--- config.mk ---
export PLATFORM = asap7
export DESIGN_NAME = vga_fb_scan_flat
export DESIGN_NICKNAME = d
export VERILOG_FILES = /design/src/rtl/vga_fb_scan_if.sv /design/src/rtl/vga_fb_scan.sv /design/src/flat_wrapper.sv
export SDC_FILE = /design/constraint.sdc
export NUM_CORES = 1
export LEC_CHECK = 0
export BUFFER_PORTS_ARGS = -buffer_cell BUFx2_ASAP7_75t_R
export CAP_MARGIN = 30
export CORE_ASPECT_RATIO = 0.6
export CORE_MARGIN = 1
export CORE_UTILIZATION = 50
export CORNER = BC
export DETAILED_ROUTE_END_ITERATION = 12
export PLACE_DENSITY = 0.69
export SETUP_SLACK_MARGIN = 20.0
export SLEW_MARGIN = 5
export SYNTH_ARGS = -nofsm -noshare
export SYNTH_HDL_FRONTEND = slang
export SYNTH_SLANG_ARGS = --single-unit
--- constraint.sdc ---
# times in ps, capacitances in fF
create_clock -name clk -period 950 [get_ports clk]
set_clock_uncertainty 5 [all_clocks]
set_input_delay 0 -clock clk [delete_from_list [all_inputs] [get_ports clk]]
set_output_delay 0 -clock clk [all_outputs]
set_load 10 [all_outputs]
--- src/rtl/vga_fb_scan_if.sv ---
// Frame-buffer read port between the VGA scanner (master) and the RGB BRAMs (slave).
interface vga_fb_scan_if;
    localparam int unsigned ADDR_W = 14;

    logic              fb_en;
    logic [ADDR_W-1:0] fb_address;
    logic              red_in;
    logic              green_in;
    logic              blue_in;

    modport master (
        output fb_en,
        output fb_address,
        input  red_in,
        input  green_in,
        input  blue_in
    );

    modport slave (
        input  fb_en,
        input  fb_address,
        output red_in,
        output green_in,
        output blue_in
    );
endinterface

--- src/rtl/vga_fb_scan.sv ---
// 640x480@60 VGA scan-out of a 128x96 1-bit RGB frame buffer with 5x5 pixel replication.
// Define VGA_FB_BORDER_EN to force a white one-pixel ring around the visible area.
module vga_fb_scan #(
    parameter int unsigned CLK_DIV   = 2,
    parameter int unsigned H_VISIBLE = 640,
    parameter int unsigned H_FP      = 16,
    parameter int unsigned H_SYNC    = 96,
    parameter int unsigned H_BP      = 48,
    parameter int unsigned V_VISIBLE = 480,
    parameter int unsigned V_FP      = 10,
    parameter int unsigned V_SYNC    = 2,
    parameter int unsigned V_BP      = 33,
    parameter int unsigned SCALE     = 5,
    parameter int unsigned FB_WIDTH  = 128
) (
    input  logic          clk,
    input  logic          reset,
    vga_fb_scan_if.master fb,
    output logic          vga_red,
    output logic          vga_green,
    output logic          vga_blue,
    output logic          vga_hsync,
    output logic          vga_vsync,
    output logic          frame_start
);
    localparam int unsigned H_TOTAL = H_VISIBLE + H_FP + H_SYNC + H_BP;
    localparam int unsigned V_TOTAL = V_VISIBLE + V_FP + V_SYNC + V_BP;
    localparam int unsigned HW      = $clog2(H_TOTAL);
    localparam int unsigned VW      = $clog2(V_TOTAL);
    localparam int unsigned DW      = (CLK_DIV > 1) ? $clog2(CLK_DIV) : 1;
    localparam int unsigned SW      = (SCALE > 1) ? $clog2(SCALE) : 1;
    localparam int unsigned CW      = (FB_WIDTH > 1) ? $clog2(FB_WIDTH) : 1;
    localparam int unsigned AW      = 14;

    logic [DW-1:0] div;
    logic          tick;
    logic [HW-1:0] hcnt, hcnt_n;
    logic [VW-1:0] vcnt, vcnt_n;
    logic [SW-1:0] hsub, hsub_n;
    logic [SW-1:0] vsub, vsub_n;
    logic [CW-1:0] col, col_n;
    logic [AW-1:0] row_base, row_base_n;
    logic          h_wrap, v_wrap;
    logic          vis, vis_n;
    logic          hs_raw, vs_raw;
    logic [2:0]    pix_rgb;

    assign tick   = (div == DW'(CLK_DIV - 1));
    assign h_wrap = (hcnt == HW'(H_TOTAL - 1));
    assign v_wrap = (vcnt == VW'(V_TOTAL - 1));
    assign vis    = (hcnt < HW'(H_VISIBLE)) && (vcnt < VW'(V_VISIBLE));
    assign hs_raw = !((hcnt >= HW'(H_VISIBLE + H_FP)) && (hcnt < HW'(H_VISIBLE + H_FP + H_SYNC)));
    assign vs_raw = !((vcnt >= VW'(V_VISIBLE + V_FP)) && (vcnt < VW'(V_VISIBLE + V_FP + V_SYNC)));

    // Position of the pixel following the current one, in raster and frame-buffer terms.
    always_comb begin
        hcnt_n     = h_wrap ? '0 : hcnt + HW'(1);
        vcnt_n     = vcnt;
        hsub_n     = hsub;
        col_n      = col;
        vsub_n     = vsub;
        row_base_n = row_base;
        if (h_wrap) begin
            vcnt_n = v_wrap ? '0 : vcnt + VW'(1);
            hsub_n = '0;
            col_n  = '0;
            if (v_wrap) begin
                vsub_n     = '0;
                row_base_n = '0;
            end else if (vcnt < VW'(V_VISIBLE - 1)) begin
                // The last visible line never steps row_base, so it stays inside the buffer.
                if (vsub == SW'(SCALE - 1)) begin
                    vsub_n     = '0;
                    row_base_n = row_base + AW'(FB_WIDTH);
                end else begin
                    vsub_n = vsub + SW'(1);
                end
            end
        end else if (vis) begin
            if (hsub == SW'(SCALE - 1)) begin
                hsub_n = '0;
                col_n  = col + CW'(1);
            end else begin
                hsub_n = hsub + SW'(1);
            end
        end
        vis_n = (hcnt_n < HW'(H_VISIBLE)) && (vcnt_n < VW'(V_VISIBLE));
    end

    // Colour for the pixel whose buffer data is arriving now.
    always_comb begin
        pix_rgb = {fb.red_in, fb.green_in, fb.blue_in} & {3{vis}};
`ifdef VGA_FB_BORDER_EN
        if (vis && ((hcnt == '0) || (hcnt == HW'(H_VISIBLE - 1)) ||
                    (vcnt == '0) || (vcnt == VW'(V_VISIBLE - 1)))) begin
            pix_rgb = 3'b111;
        end
`endif
    end

    always_ff @(posedge clk or posedge reset) begin
        if (reset) begin
            div           <= '0;
            hcnt          <= '0;
            vcnt          <= '0;
            hsub          <= '0;
            col           <= '0;
            vsub          <= '0;
            row_base      <= '0;
            fb.fb_en      <= 1'b0;
            fb.fb_address <= '0;
            vga_red       <= 1'b0;
            vga_green     <= 1'b0;
            vga_blue      <= 1'b0;
            vga_hsync     <= 1'b1;
            vga_vsync     <= 1'b1;
            frame_start   <= 1'b0;
        end else begin
            div         <= tick ? '0 : div + DW'(1);
            // Marks the tick that presents pixel (0,0), aligned with the colour/sync outputs.
            frame_start <= tick && (hcnt == '0) && (vcnt == '0);
            if (tick) begin
                hcnt      <= hcnt_n;
                vcnt      <= vcnt_n;
                hsub      <= hsub_n;
                col       <= col_n;
                vsub      <= vsub_n;
                row_base  <= row_base_n;
                fb.fb_en  <= 1'b1;
                if (vis_n) begin
                    fb.fb_address <= row_base_n + AW'(col_n);
                end
                vga_hsync <= hs_raw;
                vga_vsync <= vs_raw;
                vga_red   <= pix_rgb[2];
                vga_green <= pix_rgb[1];
                vga_blue  <= pix_rgb[0];
            end
        end
    end
endmodule

--- src/flat_wrapper.sv ---
// flat-port wrapper written by rule: the top's interface ports become plain ports
module vga_fb_scan_flat 
#(
    parameter int unsigned CLK_DIV   = 2,
    parameter int unsigned H_VISIBLE = 640,
    parameter int unsigned H_FP      = 16,
    parameter int unsigned H_SYNC    = 96,
    parameter int unsigned H_BP      = 48,
    parameter int unsigned V_VISIBLE = 480,
    parameter int unsigned V_FP      = 10,
    parameter int unsigned V_SYNC    = 2,
    parameter int unsigned V_BP      = 33,
    parameter int unsigned SCALE     = 5,
    parameter int unsigned FB_WIDTH  = 128
)
  (clk, reset, vga_red, vga_green, vga_blue, vga_hsync, vga_vsync, frame_start, fb_fb_en, fb_fb_address, fb_red_in, fb_green_in, fb_blue_in);
  vga_fb_scan_if fb_i ();
  input  logic clk;
  input  logic reset;
  output logic vga_red;
  output logic vga_green;
  output logic vga_blue;
  output logic vga_hsync;
  output logic vga_vsync;
  output logic frame_start;
  output wire logic [$bits(fb_i.fb_en)-1:0] fb_fb_en;
  output wire logic [$bits(fb_i.fb_address)-1:0] fb_fb_address;
  input wire logic [$bits(fb_i.red_in)-1:0] fb_red_in;
  input wire logic [$bits(fb_i.green_in)-1:0] fb_green_in;
  input wire logic [$bits(fb_i.blue_in)-1:0] fb_blue_in;
  assign fb_fb_en = fb_i.fb_en;
  assign fb_fb_address = fb_i.fb_address;
  assign fb_i.red_in = fb_red_in;
  assign fb_i.green_in = fb_green_in;
  assign fb_i.blue_in = fb_blue_in;
  vga_fb_scan #(.CLK_DIV(CLK_DIV), .H_VISIBLE(H_VISIBLE), .H_FP(H_FP), .H_SYNC(H_SYNC), .H_BP(H_BP), .V_VISIBLE(V_VISIBLE), .V_FP(V_FP), .V_SYNC(V_SYNC), .V_BP(V_BP), .SCALE(SCALE), .FB_WIDTH(FB_WIDTH)) u_core (.clk(clk), .reset(reset), .fb(fb_i), .vga_red(vga_red), .vga_green(vga_green), .vga_blue(vga_blue), .vga_hsync(vga_hsync), .vga_vsync(vga_vsync), .frame_start(frame_start));
endmodule
* After elaboration in Yosys (flattened, before gate mapping)
Index checks and enable logic that the tools add are counted.
Word-level totals: register bits after elaboration 69, bits in latches 0, bits in writable memories 0, ROM bits 0, memories kept 0
Operators by class: $add $sub $neg 8, $mul 0, divide/modulo/power cells 0, $lt $le $gt $ge 9, equality and inequality tests 4, shifts and indexed selects 0, muxes and demuxes 17, bitwise operators 1, reductions and logical operators 15
Operators by type and width (number):
- $mux 14 | 4
- $lt 10x9->1 const B | 4
- $lt 10x10->1 const B | 3
- $mux 10 | 3
- $mux 7 | 3
- $add 10x1->10 const B | 2
- $eq 10x10->1 const B | 2
- $logic_not 10->1 | 2
- $mux 3 | 6
- $add 14x7->14 | 1
- $add 14x8->14 const B | 1
- $ge 10x10->1 const B | 1
- $ge 10x9->1 const B | 1
- $add 7x1->7 const B | 1
- $add 3x1->3 const B | 2
- $eq 3x3->1 const B | 2
- $logic_and 1x1->1 | 6
- $reduce_and 2->1 | 2
- $reduce_bool 2->1 | 2
- $and 3x3->3 | 1
- $reduce_and 3->1 | 1
- $logic_not 1->1 | 2
- $add 1x1->1 const B | 1
- $mux 1 | 1

* Longest topological paths before layout
depth in word-level cells 6, mapped depth 17, mapped depth without buffers 15

* Worst setup path after synthesis
OpenSTA, ideal clock, no wires.
path type register to register, from register u_core.hcnt[2], to register, netlist name u_core.fb.fb_address[10], setup time 14.7 ps, arrival time 400.5 ps, path slack 529.8 ps, stages on the path, launching flop included 17, clock period less this slack 420.2 ps, cells stage by stage DFFASRHQNx1 -> OR4x1 -> OR5x1 -> BUFx3 -> NOR2x1 -> BUFx2 -> NOR2x1 -> FAx1 -> AO21x1 -> AND4x1 -> OR4x1 -> OA211x2 -> OA211x2 -> AND3x1 -> MAJx2 -> OA21x2 -> OA31x2
RTL lines:
- start, declared | RTL line vga_fb_scan.sv:37 | logic [HW-1:0] hcnt, hcnt_n;
- start signal, assigned | RTL line vga_fb_scan.sv:123 | hcnt <= hcnt_n;
- $eq 10x10->1 | RTL line vga_fb_scan.sv:49 | assign h_wrap = (hcnt == HW'(H_TOTAL - 1));
- $mux 14 | RTL line vga_fb_scan.sv:63 | if (h_wrap) begin
- via u_core.row_base_n[1] | RTL line vga_fb_scan.sv:42 | logic [AW-1:0] row_base, row_base_n;
- $add 14x7->14 | RTL line vga_fb_scan.sv:131 | fb.fb_address <= row_base_n + AW'(col_n);
The timed path passes the listed nets, and every way through them passes these cells. A chain may end at the register's enable or synchronous reset.

* Final worst setup path
from register u_core.hcnt[0], to register, netlist name u_core.fb.fb_address[10]
RTL lines (RTL line):
- $eq 10x10->1 | vga_fb_scan.sv:49
- $mux 14 | vga_fb_scan.sv:63
- via u_core.row_base_n[1] | vga_fb_scan.sv:42
- $add 14x7->14 | vga_fb_scan.sv:131
The timed path passes the listed nets, and every way through them passes these cells.

==> run metrics <==
WP data required=979 ps; post-synthesis sequential area ratio=41.0%; HPWL Detailed=868 um; drt first pass iters=4; Fin. Hold Viols=0; slew of the pin with the lowest slew margin=130 ps; die width=16.6 um; Period minus WS final=491 ps; vias in the first global route=4037; Post-CTS Setup Repair Bufs=0; Yosys warning count=1; drt via density=7.30; via count=4567; Setup crit end=u_core.fb.fb_address[10]; share of post-route cells with drive strength above 1=30.8%; CTS buffer count=9; M2 Resource Use GR=21.4%; Top Ports=26; initial drt markers=126; All-Layer GR Usage=8.52%; Tcrit/Tclk final=51.6%; Routability Congestion=0.568; flop and latch count out of synthesis=69; number of core rows=32; CP Launch Type=flip-flop; Max clock buf depth=2; worst reg-to-reg path cell count=14; cells resized by post-CTS repair=0; Max FO, Critical Path=15; Mapped Cells=454; highest clock rate=2.04 GHz; crit path kind=flip-flop to flip-flop; GRT overflow=0; Nets=565; Max VDD drop=0.000843 V; Final ANT Viol Nets=0; reg2reg setup slack=459 ps; GR Layer Usage M3=16.2%; I/O Buffers=25; first-pass GRT wire length=1960 um; worst r2r dst=u_core.fb.fb_address[10]; status=finished clean; Final Util=57.5%; starting density of the core=50.9%; DRC=0; Finished Cell Area=72.1 sq um; Worst-Skew Late Latency=47 ps; wire length per cell=1.92 um; M4 usage=2.24%; HP Class=input port to asynchronous set/reset pin; CP Launch Point=u_core.hcnt[0]; RR Startpoint=u_core.hcnt[0]; Layout area overhead=13.0%; area of the core=126 sq um; LEAKAGE=39.4 nW; FF/Latch Area=26.2 sq um; Pins Over Slew Limit=0; Area after DPL=69.2 sq um; diodes inserted=0; H-tree Lvls=3; Final setup viols=0; hold slack=6.74 ps; Max-slew headroom=59.4%; Max Cap Viol=0; die area=178 sq um; mapped cell area=63.8 sq um; clock slew at reported path FFs=16 ps; area occupied by multi-input gates=33.9 sq um; CTS tree=done; CP Data Arrival Time=520 ps; setup TNS=0 ps; Cell variety after synth=41; syn avg cell area=0.141 sq um; total wire length=1200 um; Pwr per Cell Area=2070 nW/um^2; CP endpoint kind=flip-flop; Fill cells=670; GR peak layer=M2; Die Height=10.8 um; RSZ-0062 raised after global routing=no; root buf cell=BUFx4; clock sinks=69; largest net degree at the start of global routing=46
stage by stage:
stage	setup slack, ps	instances	power (mW)
2_1_floorplan	530	522	0.0726
3_3_place_gp	478	594	0.0738
3_5_place_dp	468	594	0.0738
4_1_cts	465	626	0.151
5_1_grt	449	626	0.154
6_report	459	626	0.150
cells in the final DEF, fill, tap and decap left out, drive strengths merged, types with 9 or more instances in the layout:
master,instances
OA21,22
INV,53
DFFASRHQN,69
AND3,16
OR3,35
AOI21,9
OR2,23
OAI21,17
AND2,13
OA211,11
XOR2,14
OR4,14
AND4,10
XNOR2,16
TIEHI,69
AO21,25
NOR2,27
NAND2,23
BUF,58
flip-flops by register name (all words and copies together) (netlist names):
signal / cells
u_core.hcnt: 10
u_core.vcnt: 10
u_core.col: 7
u_core.vga_green: 1
u_core.row_base: 14
u_core.hsub: 3
u_core.fb.fb_address: 14
u_core.div: 1
u_core.vsub: 3
u_core.fb.fb_en: 1
u_core.frame_start: 1
u_core.vga_hsync: 1
u_core.vga_blue: 1
u_core.vga_vsync: 1
u_core.vga_red: 1
report_power, final:
| group | total, mW | switching (mW) | internal, mW |
|---|---|---|---|
| clock | 0.0758 | 0.0373 | 0.0385 |
| sequential | 0.0652 | 0.0000695 | 0.0651 |
| combinational | 0.00847 | 0.00640 | 0.00204 |
per-layer routing:
metal	share of wire, %	wire (um)	vias up
M1	-	-	1705
M2	43	518	2575
M3	47	565	257
M4	8.1	98	30
M5	1.7	21	0
M6	0	0	0
M7	0	0	-
what timing repair did:
action	4_1_cts	5_1_grt
hold buffers	18	0
setup endpoints to repair	0	0
endpoints found under the hold margin	32	0
worst max-delay path, stage by stage, from the launching register on:
cell and delay (ps):
DFFASRHQNx1 56, OR4x1 41, OR5x1 71, NOR2x1 49, NOR2x1 22, FAx1 44, AO21x1 20, AND4x1 22
OR4x1 12, OA211x2 24, OA211x2 21, AND3x1 24, MAJx2 25, OA21x2 17, OA31x2 18
synthesized netlist by cell type (all sizes together):
cell	n	area [sq um]
OR2	23	2.01
OA31	3	0.656
NOR2	27	2.36
NAND3	2	0.321
OA21	22	2.25
AOI211	2	0.350
FA	1	0.204
AND3	16	1.40
OR5	7	0.831
TIEHI	1	0.0437
AND5	4	0.467
NAND2	23	2.07
MAJ	2	0.262
AND4	10	1.04
AO22	7	0.919
BUF	19	1.47
NOR3	2	0.321
OR3	35	3.09
AOI22	1	0.146
OR4	14	1.43
OAI22	1	0.146
AO221	1	0.146
OA211	11	1.28
OA22	1	0.146
AO21	25	2.19
AOI21	9	1.05
INV	52	2.27
DFFASRHQN	69	26.2
XOR2	14	2.25
AO32	1	0.117
AND2	13	1.20
AO31	3	0.700
OAI21	17	1.98
XNOR2	16	2.57
worst min path at each step:
| stage | slack (ps) | cells after the start | startpoint | endpoint |
|---|---|---|---|---|
| after global routing | 6 | 6 | fb_red_in | u_core.vga_red |
| after CTS | 5 | 7 | reset | u_core.vga_hsync |
| after global placement | 9 | 2 | fb_green_in | u_core.vga_green |
| final | 7 | 7 | reset | u_core.vga_hsync |
| after floorplan | -2 | 1 | fb_blue_in | u_core.vga_blue |
| after detailed placement | 9 | 2 | fb_green_in | u_core.vga_green |
area by class of cell:
type,count,area share (%)
tap,64,2.59
sequential,69,36.3
inverter,52,3.17
tie,69,4.19
timing repair buffer,45,4.59
clock inverter,1,0.101
multi-input combinational,313,47.0
clock buffer,13,2.10
cell families after synthesis:
logic type / Yosys count / synth area share [%]
adders and majority gates: 3 / 0.731
DFF: 69 / 41.0
buffers and inverters: 71 / 5.87
and+or+nand+nor: 176 / 25.9
AOI/OAI and AO/OA: 104 / 18.9
other: 1 / 0.0685
xor gates and xnor gates: 30 / 7.54
Power figures use the tool's default switching activity.
